===== src/rtl/dcnn_dma_pkg.sv =====
// Shared types and constants for the DMA arbiter slice.
//   dma_state_e      : arbiter sequencer states
//   DMA_ADDR_W/DATA_W: default DMA address / word widths
//   RW_READ/RW_WRITE : direction encoding on rw_i and dma_rw_o
package dcnn_dma_pkg;

    typedef enum logic [1:0] {
        ST_IDLE  = 2'd0,
        ST_ISSUE = 2'd1,
        ST_WAIT  = 2'd2,
        ST_DONE  = 2'd3
    } dma_state_e;

    localparam int DMA_ADDR_W = 16;
    localparam int DMA_DATA_W = 16;

    localparam logic RW_READ  = 1'b1;
    localparam logic RW_WRITE = 1'b0;

endpackage


===== src/rtl/rr_picker.sv =====
// Round-robin picker: selects the first active request at or after the
// pointer, wrapping around.
//   req_i   : request vector
//   ptr_i   : round-robin start index
//   pick_o  : one-hot selected requester (zero when no request)
//   valid_o : any request active
module rr_picker #(
    parameter int NREQ  = 3,
    parameter int PTR_W = 2
) (
    input  logic [NREQ-1:0]  req_i,
    input  logic [PTR_W-1:0] ptr_i,
    output logic [NREQ-1:0]  pick_o,
    output logic             valid_o
);

    logic             found;
    logic [PTR_W:0]   sum;
    logic [PTR_W-1:0] idx;

    always_comb begin
        pick_o = '0;
        found  = 1'b0;
        sum    = '0;
        idx    = '0;
        for (int k = 0; k < NREQ; k++) begin
            // ptr + k never exceeds 2*NREQ-2, so one subtraction wraps it
            sum = {1'b0, ptr_i} + (PTR_W+1)'(k);
            if (sum >= (PTR_W+1)'(NREQ)) begin
                sum = sum - (PTR_W+1)'(NREQ);
            end
            idx = sum[PTR_W-1:0];
            if (!found && req_i[idx]) begin
                pick_o[idx] = 1'b1;
                found       = 1'b1;
            end
        end
    end

    assign valid_o = |req_i;

endmodule


===== src/rtl/dma_arbiter.sv =====
// Round-robin arbiter/sequencer sharing one DMA memory port between NREQ
// requesters. One DMA access per grant; locked requesters may chain
// accesses without returning to IDLE.
//   clk, reset         : clock, synchronous active-high reset
//   req_i/lock_i/rw_i  : per-requester request, burst lock, direction
//   addr_i/wdata_i     : packed per-requester address / write word
//   gnt_o/done_o       : one-hot grant, one-hot completion pulse
//   rdata_o            : last read result, held
//   busy_o             : sequencer not idle
//   dma_*_o/dma_rdata_i: DMA port
//
// state    | meaning
// ---------+-----------------------------------------------
// ST_IDLE  | no access in flight, arbitrate
// ST_ISSUE | one cycle, dma_en high
// ST_WAIT  | DMA_LAT-1 cycles of latency (skipped if DMA_LAT=1)
// ST_DONE  | one cycle, done pulse to granted requester
module dma_arbiter
    import dcnn_dma_pkg::*;
#(
    parameter int NREQ    = 3,
    parameter int ADDR_W  = DMA_ADDR_W,
    parameter int DATA_W  = DMA_DATA_W,
    parameter int WORDS   = 25,
    parameter int DMA_LAT = 2
) (
    input  logic                      clk,
    input  logic                      reset,
    input  logic [NREQ-1:0]           req_i,
    input  logic [NREQ-1:0]           lock_i,
    input  logic [NREQ-1:0]           rw_i,
    input  logic [NREQ*ADDR_W-1:0]    addr_i,
    input  logic [NREQ*DATA_W-1:0]    wdata_i,
    output logic [NREQ-1:0]           gnt_o,
    output logic [NREQ-1:0]           done_o,
    output logic [WORDS*DATA_W-1:0]   rdata_o,
    output logic                      busy_o,
    output logic                      dma_en_o,
    output logic                      dma_rw_o,
    output logic [ADDR_W-1:0]         dma_addr_o,
    output logic [DATA_W-1:0]         dma_wdata_o,
    input  logic [WORDS*DATA_W-1:0]   dma_rdata_i
);

    localparam int PTR_W = (NREQ > 1) ? $clog2(NREQ) : 1;
    localparam int CNT_W = (DMA_LAT > 2) ? $clog2(DMA_LAT - 1) : 1;
    localparam logic [CNT_W-1:0] CNT_INIT = CNT_W'((DMA_LAT > 1) ? DMA_LAT - 2 : 0);

    dma_state_e                state_q, state_d;
    logic [NREQ-1:0]           gnt_q, gnt_d;
    logic [PTR_W-1:0]          ptr_q, ptr_d;
    logic [CNT_W-1:0]          cnt_q, cnt_d;
    logic                      dma_rw_q;
    logic [ADDR_W-1:0]         dma_addr_q;
    logic [DATA_W-1:0]         dma_wdata_q;
    logic [WORDS*DATA_W-1:0]   rdata_q;

    logic [NREQ-1:0]           pick;
    logic                      pick_valid;
    logic [PTR_W-1:0]          gnt_idx, ptr_next;
    logic                      load;
    logic                      capture;
    logic                      sel_rw;
    logic [ADDR_W-1:0]         sel_addr;
    logic [DATA_W-1:0]         sel_wdata;

    rr_picker #(
        .NREQ  (NREQ),
        .PTR_W (PTR_W)
    ) u_picker (
        .req_i   (req_i),
        .ptr_i   (ptr_q),
        .pick_o  (pick),
        .valid_o (pick_valid)
    );

    always_comb begin
        gnt_idx = '0;
        for (int i = 0; i < NREQ; i++) begin
            if (gnt_q[i]) gnt_idx = PTR_W'(i);
        end
    end

    assign ptr_next = (gnt_idx == PTR_W'(NREQ - 1)) ? '0 : gnt_idx + PTR_W'(1);

    // Request fields of the requester that will own the ISSUE cycle
    always_comb begin
        sel_rw    = RW_WRITE;
        sel_addr  = '0;
        sel_wdata = '0;
        for (int i = 0; i < NREQ; i++) begin
            if (gnt_d[i]) begin
                sel_rw    = rw_i[i];
                sel_addr  = addr_i[i*ADDR_W +: ADDR_W];
                sel_wdata = wdata_i[i*DATA_W +: DATA_W];
            end
        end
    end

    always_comb begin
        state_d = state_q;
        gnt_d   = gnt_q;
        ptr_d   = ptr_q;
        cnt_d   = cnt_q;
        load    = 1'b0;
        case (state_q)
            ST_IDLE: begin
                if (pick_valid) begin
                    state_d = ST_ISSUE;
                    gnt_d   = pick;
                    load    = 1'b1;
                end
            end
            ST_ISSUE: begin
                cnt_d   = CNT_INIT;
                state_d = (DMA_LAT == 1) ? ST_DONE : ST_WAIT;
            end
            ST_WAIT: begin
                if (cnt_q == '0) begin
                    state_d = ST_DONE;
                end else begin
                    cnt_d = cnt_q - CNT_W'(1);
                end
            end
            ST_DONE: begin
                // Burst: the same requester keeps the port, pointer untouched
                if (|(gnt_q & req_i & lock_i)) begin
                    state_d = ST_ISSUE;
                    load    = 1'b1;
                end else begin
                    state_d = ST_IDLE;
                    gnt_d   = '0;
                    ptr_d   = ptr_next;
                end
            end
            default: state_d = ST_IDLE;
        endcase
    end

    // Read data is sampled at the end of the last latency cycle
    assign capture = (dma_rw_q == RW_READ) &&
                     ((DMA_LAT == 1) ? (state_q == ST_ISSUE)
                                     : (state_q == ST_WAIT && cnt_q == '0));

    always_ff @(posedge clk) begin
        if (reset) begin
            state_q     <= ST_IDLE;
            gnt_q       <= '0;
            ptr_q       <= '0;
            cnt_q       <= '0;
            dma_rw_q    <= 1'b0;
            dma_addr_q  <= '0;
            dma_wdata_q <= '0;
            rdata_q     <= '0;
        end else begin
            state_q <= state_d;
            gnt_q   <= gnt_d;
            ptr_q   <= ptr_d;
            cnt_q   <= cnt_d;
            if (load) begin
                dma_rw_q    <= sel_rw;
                dma_addr_q  <= sel_addr;
                dma_wdata_q <= sel_wdata;
            end
            if (capture) begin
                rdata_q <= dma_rdata_i;
            end
        end
    end

    assign gnt_o       = gnt_q;
    assign done_o      = (state_q == ST_DONE) ? gnt_q : '0;
    assign busy_o      = (state_q != ST_IDLE);
    assign dma_en_o    = (state_q == ST_ISSUE);
    assign dma_rw_o    = dma_rw_q;
    assign dma_addr_o  = dma_addr_q;
    assign dma_wdata_o = dma_wdata_q;
    assign rdata_o     = rdata_q;

endmodule


===== config.mk =====
export PLATFORM = ihp-sg13g2
export DESIGN_NAME = dma_arbiter
export DESIGN_NICKNAME = d
export VERILOG_FILES = /design/src/rtl/dcnn_dma_pkg.sv /design/src/rtl/rr_picker.sv /design/src/rtl/dma_arbiter.sv
export SDC_FILE = /design/constraint.sdc
export NUM_CORES = 1
export LEC_CHECK = 0
export ABC_AREA = 0
export BUFFER_PORTS_ARGS = -buffer_cell sg13g2_buf_4
export CAP_MARGIN = 20
export CELL_PAD_IN_SITES_DETAIL_PLACEMENT = 1
export CELL_PAD_IN_SITES_GLOBAL_PLACEMENT = 1
export CORE_ASPECT_RATIO = 1.25
export CORE_MARGIN = 35
export CORE_UTILIZATION = 37
export DETAILED_ROUTE_END_ITERATION = 10
export PLACE_DENSITY = 0.8
export SYNTH_ARGS = -nofsm -noshare
export SYNTH_HDL_FRONTEND = slang
export SYNTH_SLANG_ARGS = --single-unit

===== constraint.sdc =====
create_clock -name clk -period 1.45 [get_ports clk]
set_input_delay 0 -clock clk [delete_from_list [all_inputs] [get_ports clk]]
set_output_delay 0 -clock clk [all_outputs]
set_load 0.02 [all_outputs]

==> results of run 1 <==
==> synthesized netlist by cell type (2+ instances only) <==
cell	count
inv_1	4
o21ai_1	69
nand2_1	837
a21oi_1	405
buf_8	13
nor2b_1	6
a221oi_1	33
and2_1	8
buf_2	6
nand2b_1	2
nand3_1	5
nor2_1	7
dfrbpq_1	440
a22oi_1	3
buf_1	142
==> state kept, by name, indices dropped and copies added (netlist names) <==
register     flops
dma_addr_o      16
rdata_o        400
dma_rw_o         1
dma_wdata_o     16
ptr_q            2
gnt_o            3
state_q          2
==> timing repair <==
action                                  CTS  global route
gates resized for setup                   1            76
setup buffers                             0            27
hold buffers                            501             0
endpoints found under the hold margin   434             0
pin swaps                                 0            33
endpoints found under the setup margin    4           191
==> layer usage <==
layer / up-vias / track usage / routed length [um]
Metal1: 10700 / - / -
Metal2: 13200 / 0.391 / 92300
Metal3: 1621 / 0.306 / 101000
Metal4: 114 / 0.0110 / 13400
Metal5: - / 0.00250 / 2000
==> tightest hold or removal path, delay by kind of cell <==
family                 cells  cell delay, ns
buffers and inverters      1            0.08
AND/OR/NAND/NOR            2            0.29
AO/OA/AOI/OAI              1            0.07
==> power breakdown <==
part / switching (mW) / total, mW / internal (mW)
combinational: 1.71 / 3.67 / 1.95
clock: 4.04 / 10.6 / 6.52
sequential: 0.151 / 16.9 / 16.8
total: 5.90 / 31.1 / 25.2
==> metrics by stage <==
stage | setup WS [ns] | utilization | hold slack [ns] | instances
detailed placement | 0.000540 | 0.571 | 0.176 | 3492
global placement | 0.0909 | 0.571 | 0.169 | 3492
CTS | 0.00452 | 0.692 | 0.0575 | 4058
finish | -0.349 | 0.698 | 0.197 | 4084
global route | -0.331 | 0.698 | 0.153 | 4084
floorplan | 0.150 | - | 0.106 | 2432
==> worst paths after layout <==
path	end	slack (ns)	depth (start not counted)
max reg2reg	dma_wdata_o[12]	-0.35	10
max	dma_wdata_o[12]	-0.35	10
min reg2reg	rdata_o[125]	0.30	2
min	state_q[0]	0.20	4
==> area by class of cell <==
class,instances,area (um2),area share
repair buffers,1748,24800,0.389
flip-flops and latches,440,21600,0.338
multi-input cells,1386,11300,0.177
tie cells,440,3190,0.0500
clock buffers,65,2950,0.0462
inverters,4,21.8,0.000341
diodes,1,5.44,0.0000853
==> kinds of logic (layout without fill, tap and decap cells) <==
kind of cell | count (synthesis) | in the layout | share of synthesized area
simple gates | 876 | 876 | 0.188
compound gates | 510 | 510 | 0.140
flops | 440 | 440 | 0.629
buf+inv | 166 | 1817 | 0.0417
other cells | 1 | 441 | 0.000212
==> results.toml, run 1 <==
[critical_path]
cp_slowest_cell = "o21ai_1"
critical_path_required_ns = 1.57
cpMostUsedCell = "buf_8"
crit_path_end_kind = "flip-flop"
crit_arrival_ns = 1.92
crit_type = "reg -> reg"
critPathBufInv = 4
crit_fanout = 7
critPathMaxStageDelay_ns = 0.25
cp-start-kind = "flip-flop"
cp-startpoint = "gnt_o[1]"
path_cells = "nand3_1 > nand4_1 > buf_2 > buf_8 > a22oi_1 > nor3_2 > buf_8 > buf_16 > a221oi_1 > o21ai_1"
path_delay_family = "simple AND/OR/NAND/NOR gates"
r2r-start = "gnt_o[1]"

[clock_tree]
cts.sinks = 440
clk_latency_ns = 0.30
root_buffer = "buf_16"
cts_buffer_depth = 3
cts_tree = "built"
cts_made_buffers = 64
cts_max_level = 3
clk_pin_slew_worst_paths_ns = 0.03

[detailed_routing]
antenna_left = 0
drt-pass1-iter-count = 4
vias = 25600
post-route-drc-count = 0
drtIter0Drc = 2337
avgRoutedWirePerCell_um = 51.2
drt-total-wl_mm = 209
viasPerCell = 6.27

[floorplanning]
die_x_um = 342
io_pins = 948
coreArea_um2 = 91400
dieArea_um2 = 140000
initial_core_util = 0.375
rows = 89
tap_cells = 0
die_h_um = 410

[timing]
period_minus_slack_ns = 1.80
tightest_slew_ns = 0.263
drv_fanout = 0
slew_violations = 0
final_hold_viol_count = 0
finClkSkew_ns = 0.0191
rsz0062_at_grt = "true"
setup_viol = 105
relSlewSlack = 0.895
fmax_ghz = 0.556
fin_crit_sh = 1.24
setup_ws_ns = -0.349
setup_tns_ns = -9.76

[placed_design]
placed_cell_area_um2 = 52200
io_buffers = 947
gp_congestion = 0.683
hpwlAfterDp_mm = 131

[logic_synthesis]
yosys.area.top_type = "dfrbpq_1"
syn_inst = 1993
ys_types = 28
syn-cell-area_um2 = 34300
yosys.area.top_type_share = 0.629
syn_area_per_cell_um2 = 17.2
seq_area_frac_synth = 0.629
yosys_most_used_dff = "dfrbpq_1"
synth-seq-cells = 440
synth_warnings = 1
ys_top_cells_by_area = "dfrbpq_1 (63%), nand2_1 (18%), a21oi_1 (11%)"

[final_layout]
drive_gt1_frac = 0.277
layout_common_cells = "buf_4 (960), nand2_1 (836), dlygate4sd3_1 (500)"
area_growth_pct = 86.3
layout_commonest_cell = "buf_4"
design_area_um2 = 63800
nets = 4591
n_fill_cell = 5608

[global_route]
antenna_found_initial = 4
grt_pass1_wl_mm = 262
overflow = 0
grt_max_degree = 9
grt_pass1_vias = 25400
grt_usage = 0.176

[pwr]
finalPower_mw = 31.1
leakagePower_nw = 1860
peakVddDrop_uv = 16800
powerDensity_nw_per_um2 = 488

[hold_path]
hold_path_class = "in -> reg"
min-delay-start = "req_i[0]"

[job]
max_cap_viol_count = 0

[run_status]
violations = "negative setup slack"
status = "complete, but fails checks"
(Power assumes the default switching activity.)
==> run 2: changes to the inputs <==
--- a/config.mk
+++ b/config.mk
@@ -12,9 +12,9 @@
 export CELL_PAD_IN_SITES_GLOBAL_PLACEMENT = 1
 export CORE_ASPECT_RATIO = 1.25
 export CORE_MARGIN = 35
-export CORE_UTILIZATION = 37
+export CORE_UTILIZATION = 40
 export DETAILED_ROUTE_END_ITERATION = 10
-export PLACE_DENSITY = 0.8
+export PLACE_DENSITY = 0.86
 export SYNTH_ARGS = -nofsm -noshare
 export SYNTH_HDL_FRONTEND = slang
 export SYNTH_SLANG_ARGS = --single-unit
==> constraint.sdc (replaced) <==
create_clock -name clk -period 2.1 [get_ports clk]
set_input_delay 0 -clock clk [delete_from_list [all_inputs] [get_ports clk]]
set_output_delay 0 -clock clk [all_outputs]
set_load 0.02 [all_outputs]
==> results.toml, run 2 (synthesized netlist as in run 1, its figures left out) <==
[placed_design]
gp_congestion = 0.692
io_buffers = 947
placed_cell_area_um2 = 51800
placedCellCount = 3475
hpwlAfterDp_mm = 131

[timing]
finClkSkew_ns = 0.0163
setup_ws_ns = -0.132
slew_violations = 0
rsz0062_at_grt = "true"
final_hold_viol_count = 0
tightest_slew_ns = 0.382
fin_crit_sh = 1.06
relSlewSlack = 0.848
fmax_ghz = 0.448
drv_fanout = 0
setup_viol = 26
period_minus_slack_ns = 2.23
setup_tns_ns = -1.52

[job]
max_cap_viol_count = 0

[final_layout]
final_util = 0.744
drive_gt1_frac = 0.262
multiInputGateArea_um2 = 11300
n_fill_cell = 5079
largest_register_ffs = 400
nets = 4530
ff_latch_area_um2 = 21600
design_area_um2 = 62600
layout_commonest_cell = "buf_4"
layout_common_cells = "buf_4 (952), nand2_1 (837), dlygate4sd3_1 (472)"
area_growth_pct = 82.6
antenna_cells_inserted = 0
finish.cell_count_without_fillers = 4022

[global_route]
overflow = 0
antenna_found_initial = 4
grt_max_degree = 9
grt_pass1_wl_mm = 281
grt_pass1_vias = 25900
grt_usage = 0.201

[hold_path]
min-delay-start = "req_i[0]"
holdPathStages = 4
hold_path_class = "in -> reg"
holdPathEnd = "gnt_o[0]"

[critical_path]
critical_path_required_ns = 2.27
crit_type = "reg -> reg"
r2r-start = "gnt_o[0]"
crit_fanout = 7
crit_path_end_kind = "flip-flop"
crit_arrival_ns = 2.41
cp-start-kind = "flip-flop"
reg2regPathDepth = 10
r2r_setup_slack_ns = -0.13
reg2reg_to = "dma_wdata_o[14]"

[run_status]
violations = "negative setup slack"
status = "complete, but fails checks"

[floorplanning]
die_h_um = 397
initial_core_util = 0.408
tap_cells = 0
io_pins = 948
dieArea_um2 = 132000
coreArea_um2 = 84100
rows = 85
die_x_um = 332

[detailed_routing]
vias = 26600
viasPerCell = 6.60
drtIter0Drc = 2787
post-route-drc-count = 0
drt-total-wl_mm = 221
avgRoutedWirePerCell_um = 55.0
antenna_left = 0
drt-pass1-iter-count = 5

[pwr]
finalPower_mw = 21.6
powerDensity_nw_per_um2 = 345
leakagePower_nw = 1450
peakVddDrop_uv = 10800

[clock_tree]
cts.sinks = 440
clk_pin_slew_worst_paths_ns = 0.03
cts_buffer_depth = 3
cts_made_buffers = 64
cts_max_level = 3
cts_tree = "built"
root_buffer = "buf_16"
clk_latency_ns = 0.30
run 2: changes by cell type in the layout (fill, tap and decap cells not counted), moves of 3 or more:
cell,delta
buf_2,-41
buf_1,+36
dlygate4sd3_1,-28
buf_8,-16
buf_4,-8
buf_16,-4
dfrbpq_1,+3
dfrbpq_2,-3
run 2: what timing repair did:
action,4_1_cts,5_1_grt
hold endpoints to repair,436,0
setup buffers,0,10
hold buffers,472,0
gates resized for setup,0,9
setup endpoints to repair,0,32
run 2: area by class of cell:
| class | instances | area share |
|---|---|---|
| repair buffers | 1687 | 0.377 |
| flip-flops and latches | 440 | 0.345 |
| multi-input cells | 1386 | 0.180 |
| tie cells | 440 | 0.0510 |
| clock buffers | 65 | 0.0471 |
| inverters | 4 | 0.000348 |
run 2: stage by stage:
| step | hold WS, ns | worst slack (ns) |
|---|---|---|
| finish | 0.117 | -0.132 |
| global route | 0.0584 | -0.148 |
| CTS | 0.0170 | 0.0225 |
| detailed placement | 0.176 | 0.379 |
| global placement | 0.170 | 0.532 |
| floorplan | 0.106 | 0.800 |
run 2: worst max-delay path, cell delays in order (launching register included):
cell and delay [ns]:
dfrbpq_1 0.24, nand3_1 0.26, nand4_1 0.12, buf_4 0.13, nand3_1 0.15, and2_2 0.18
buf_1 0.15, buf_2 0.17, o21ai_1 0.17, o21ai_1 0.12, dlygate4sd3_1 0.42
run 2: layer usage:
| layer | wire [um] | up-vias | GRT usage |
|---|---|---|---|
| Metal3 | 103000 | 2125 | 0.344 |
| Metal2 | 93700 | 13700 | 0.436 |
| Metal5 | 4230 | - | 0.00900 |
| Metal1 | - | 10500 | - |
| Metal4 | 19600 | 197 | 0.0241 |
run 2: worst max-delay path by stage:
stage	slack, ns	cells past startpoint	from	endpoint
after floorplan	0.80	9	state_q[1]	dma_wdata_o[0]
after global placement	0.53	7	state_q[1]	dma_wdata_o[1]
after detailed placement	0.38	8	state_q[1]	rdata_o[189]
after CTS	0.02	9	state_q[1]	dma_wdata_o[13]
after global routing	-0.15	10	gnt_o[0]	dma_wdata_o[14]
final	-0.13	10	gnt_o[0]	dma_wdata_o[14]
run 2: where the power goes:
part / switching [mW] / internal, mW
clock: 2.93 / 4.51
combinational: 1.18 / 1.27
sequential: 0.105 / 11.6
total: 4.22 / 17.3
==> run 3: changes to the inputs <==
--- a/config.mk
+++ b/config.mk
@@ -15,6 +15,7 @@
 export CORE_UTILIZATION = 40
 export DETAILED_ROUTE_END_ITERATION = 10
 export PLACE_DENSITY = 0.86
+export RECOVER_POWER = 50
 export SYNTH_ARGS = -nofsm -noshare
 export SYNTH_HDL_FRONTEND = slang
 export SYNTH_SLANG_ARGS = --single-unit
==> results.toml, run 3 (synthesized netlist as in run 1, its figures left out) <==
[clock_tree]
cts.sinks = 440
clk_pin_slew_worst_paths_ns = 0.03
clk_latency_ns = 0.31
cts_buffer_depth = 3
root_buffer = "buf_16"
cts_made_buffers = 64
cts_tree = "built"
cts_max_level = 3

[timing]
drv_fanout = 0
setup_tns_ns = -1.13
final_hold_viol_count = 0
fmax_ghz = 0.451
setup_viol = 23
period_minus_slack_ns = 2.22
tightest_slew_ns = 0.398
slew_violations = 0
setup_ws_ns = -0.116
finClkSkew_ns = 0.0172
fin_crit_sh = 1.06
rsz0062_at_grt = "true"
relSlewSlack = 0.841

[floorplanning]
die_x_um = 332
rows = 85
io_pins = 948
dieArea_um2 = 132000
tap_cells = 0
coreArea_um2 = 84100
die_h_um = 397
initial_core_util = 0.408

[critical_path]
reg2regPathDepth = 10
path_cells = "nand3_1 > nand4_1 > buf_4 > nand3_1 > and2_2 > buf_1 > buf_2 > o21ai_1 > o21ai_1 > dlygate4sd3_1"
reg2reg_to = "dma_wdata_o[14]"
cp_slowest_cell = "dlygate4sd3_1"
r2r_setup_slack_ns = -0.12
crit_fanout = 7
critPathMaxStageDelay_ns = 0.42
crit_type = "reg -> reg"
cp-start-kind = "flip-flop"
crit_path_end_kind = "flip-flop"
cp-startpoint = "gnt_o[0]"
critical_path_required_ns = 2.28
r2r-start = "gnt_o[0]"
crit_arrival_ns = 2.39

[placed_design]
hpwlAfterDp_mm = 131
io_buffers = 947
gp_congestion = 0.692
placed_cell_area_um2 = 51800
pre_cts_ws_ns = 0.379

[pwr]
finalPower_mw = 21.5
powerDensity_nw_per_um2 = 359
peakVddDrop_uv = 11400
leakagePower_nw = 1520

[final_layout]
largest_register_ffs = 400
nets = 4530
design_area_um2 = 59800
layout_common_cells = "nand2_1 (837), buf_1 (619), buf_4 (569)"
n_fill_cell = 5327
area_growth_pct = 74.5
drive_gt1_frac = 0.167
layout_commonest_cell = "nand2_1"

[detailed_routing]
post-route-drc-count = 0
antenna_left = 0
drt-pass1-iter-count = 5
vias = 26500
avgRoutedWirePerCell_um = 55.0
drt-total-wl_mm = 221
drtIter0Drc = 2837
viasPerCell = 6.59

[hold_path]
min-delay-start = "req_i[0]"
hold_path_class = "in -> reg"
holdPathEnd = "gnt_o[0]"
holdPathStages = 4

[global_route]
grt_pass1_vias = 25900
grt_max_degree = 9
overflow = 0
grt_usage = 0.201
antenna_found_initial = 4
grt_pass1_wl_mm = 281

[run_status]
status = "complete, but fails checks"
violations = "negative setup slack"

[job]
max_cap_viol_count = 0
run 3: cell count changes in the layout (fill, tap and decap cells not counted), sizes merged:
cell,before,now
antennanp,0,1
run 3: area by class of cell:
class                      count  area, um2  area share
sequential                   440      21600       0.360
tie                          440       3190      0.0534
antenna                        1       5.44   0.0000910
clock buffer                  65       2950      0.0493
timing repair buffer        1687      20800       0.348
inverter                       4       21.8    0.000364
multi-input combinational   1386      11300       0.189
run 3: how the worst max path moves through the flow:
stage                     slack [ns]               to  depth (start not counted)
after floorplan                 0.80   dma_wdata_o[0]                          9
after global placement          0.53   dma_wdata_o[1]                          7
after detailed placement        0.38     rdata_o[189]                          8
after CTS                       0.02  dma_wdata_o[13]                          9
after global routing           -0.15  dma_wdata_o[14]                         10
final                          -0.12  dma_wdata_o[14]                         10
run 3: worst max-delay path, delay by kind of cell, from the launching register on:
family / cells / cell delay, ns
AOI/OAI and AO/OA: 2 / 0.28
buffers and inverters: 4 / 0.87
DFF: 1 / 0.24
and+or+nand+nor: 4 / 0.70
run 3: repair_timing:
item                                    4_1_cts  5_1_grt
endpoints found under the setup margin        0       32
hold buffers                                472        0
hold endpoints to repair                    436        0
resized for setup                             0        9
setup buffers                                 0       10
run 3: where the power goes:
group          total [mW]  internal, mW  switching [mW]
sequential           11.7          11.6          0.0974
clock                7.45          4.51            2.94
combinational        2.37          1.19            1.18
run 3: through the flow:
| step | cells | hold slack, ns | util |
|---|---|---|---|
| 6_report | 4023 | 0.114 | 0.711 |
| 5_1_grt | 4022 | 0.0584 | 0.711 |
| 3_3_place_gp | 3472 | 0.170 | 0.616 |
| 2_1_floorplan | 2432 | 0.106 | - |
| 4_1_cts | 4012 | 0.0170 | 0.743 |
| 3_5_place_dp | 3475 | 0.176 | 0.616 |
run 3: metal layers:
metal | routed length [um] | part of all wire | up-vias | GRT usage
Metal1 | - | - | 10500 | -
Metal2 | 93800 | 0.42 | 13800 | 0.436
Metal3 | 104000 | 0.47 | 2044 | 0.344
Metal4 | 19500 | 0.088 | 191 | 0.0241
Metal5 | 4230 | 0.019 | - | 0.00900
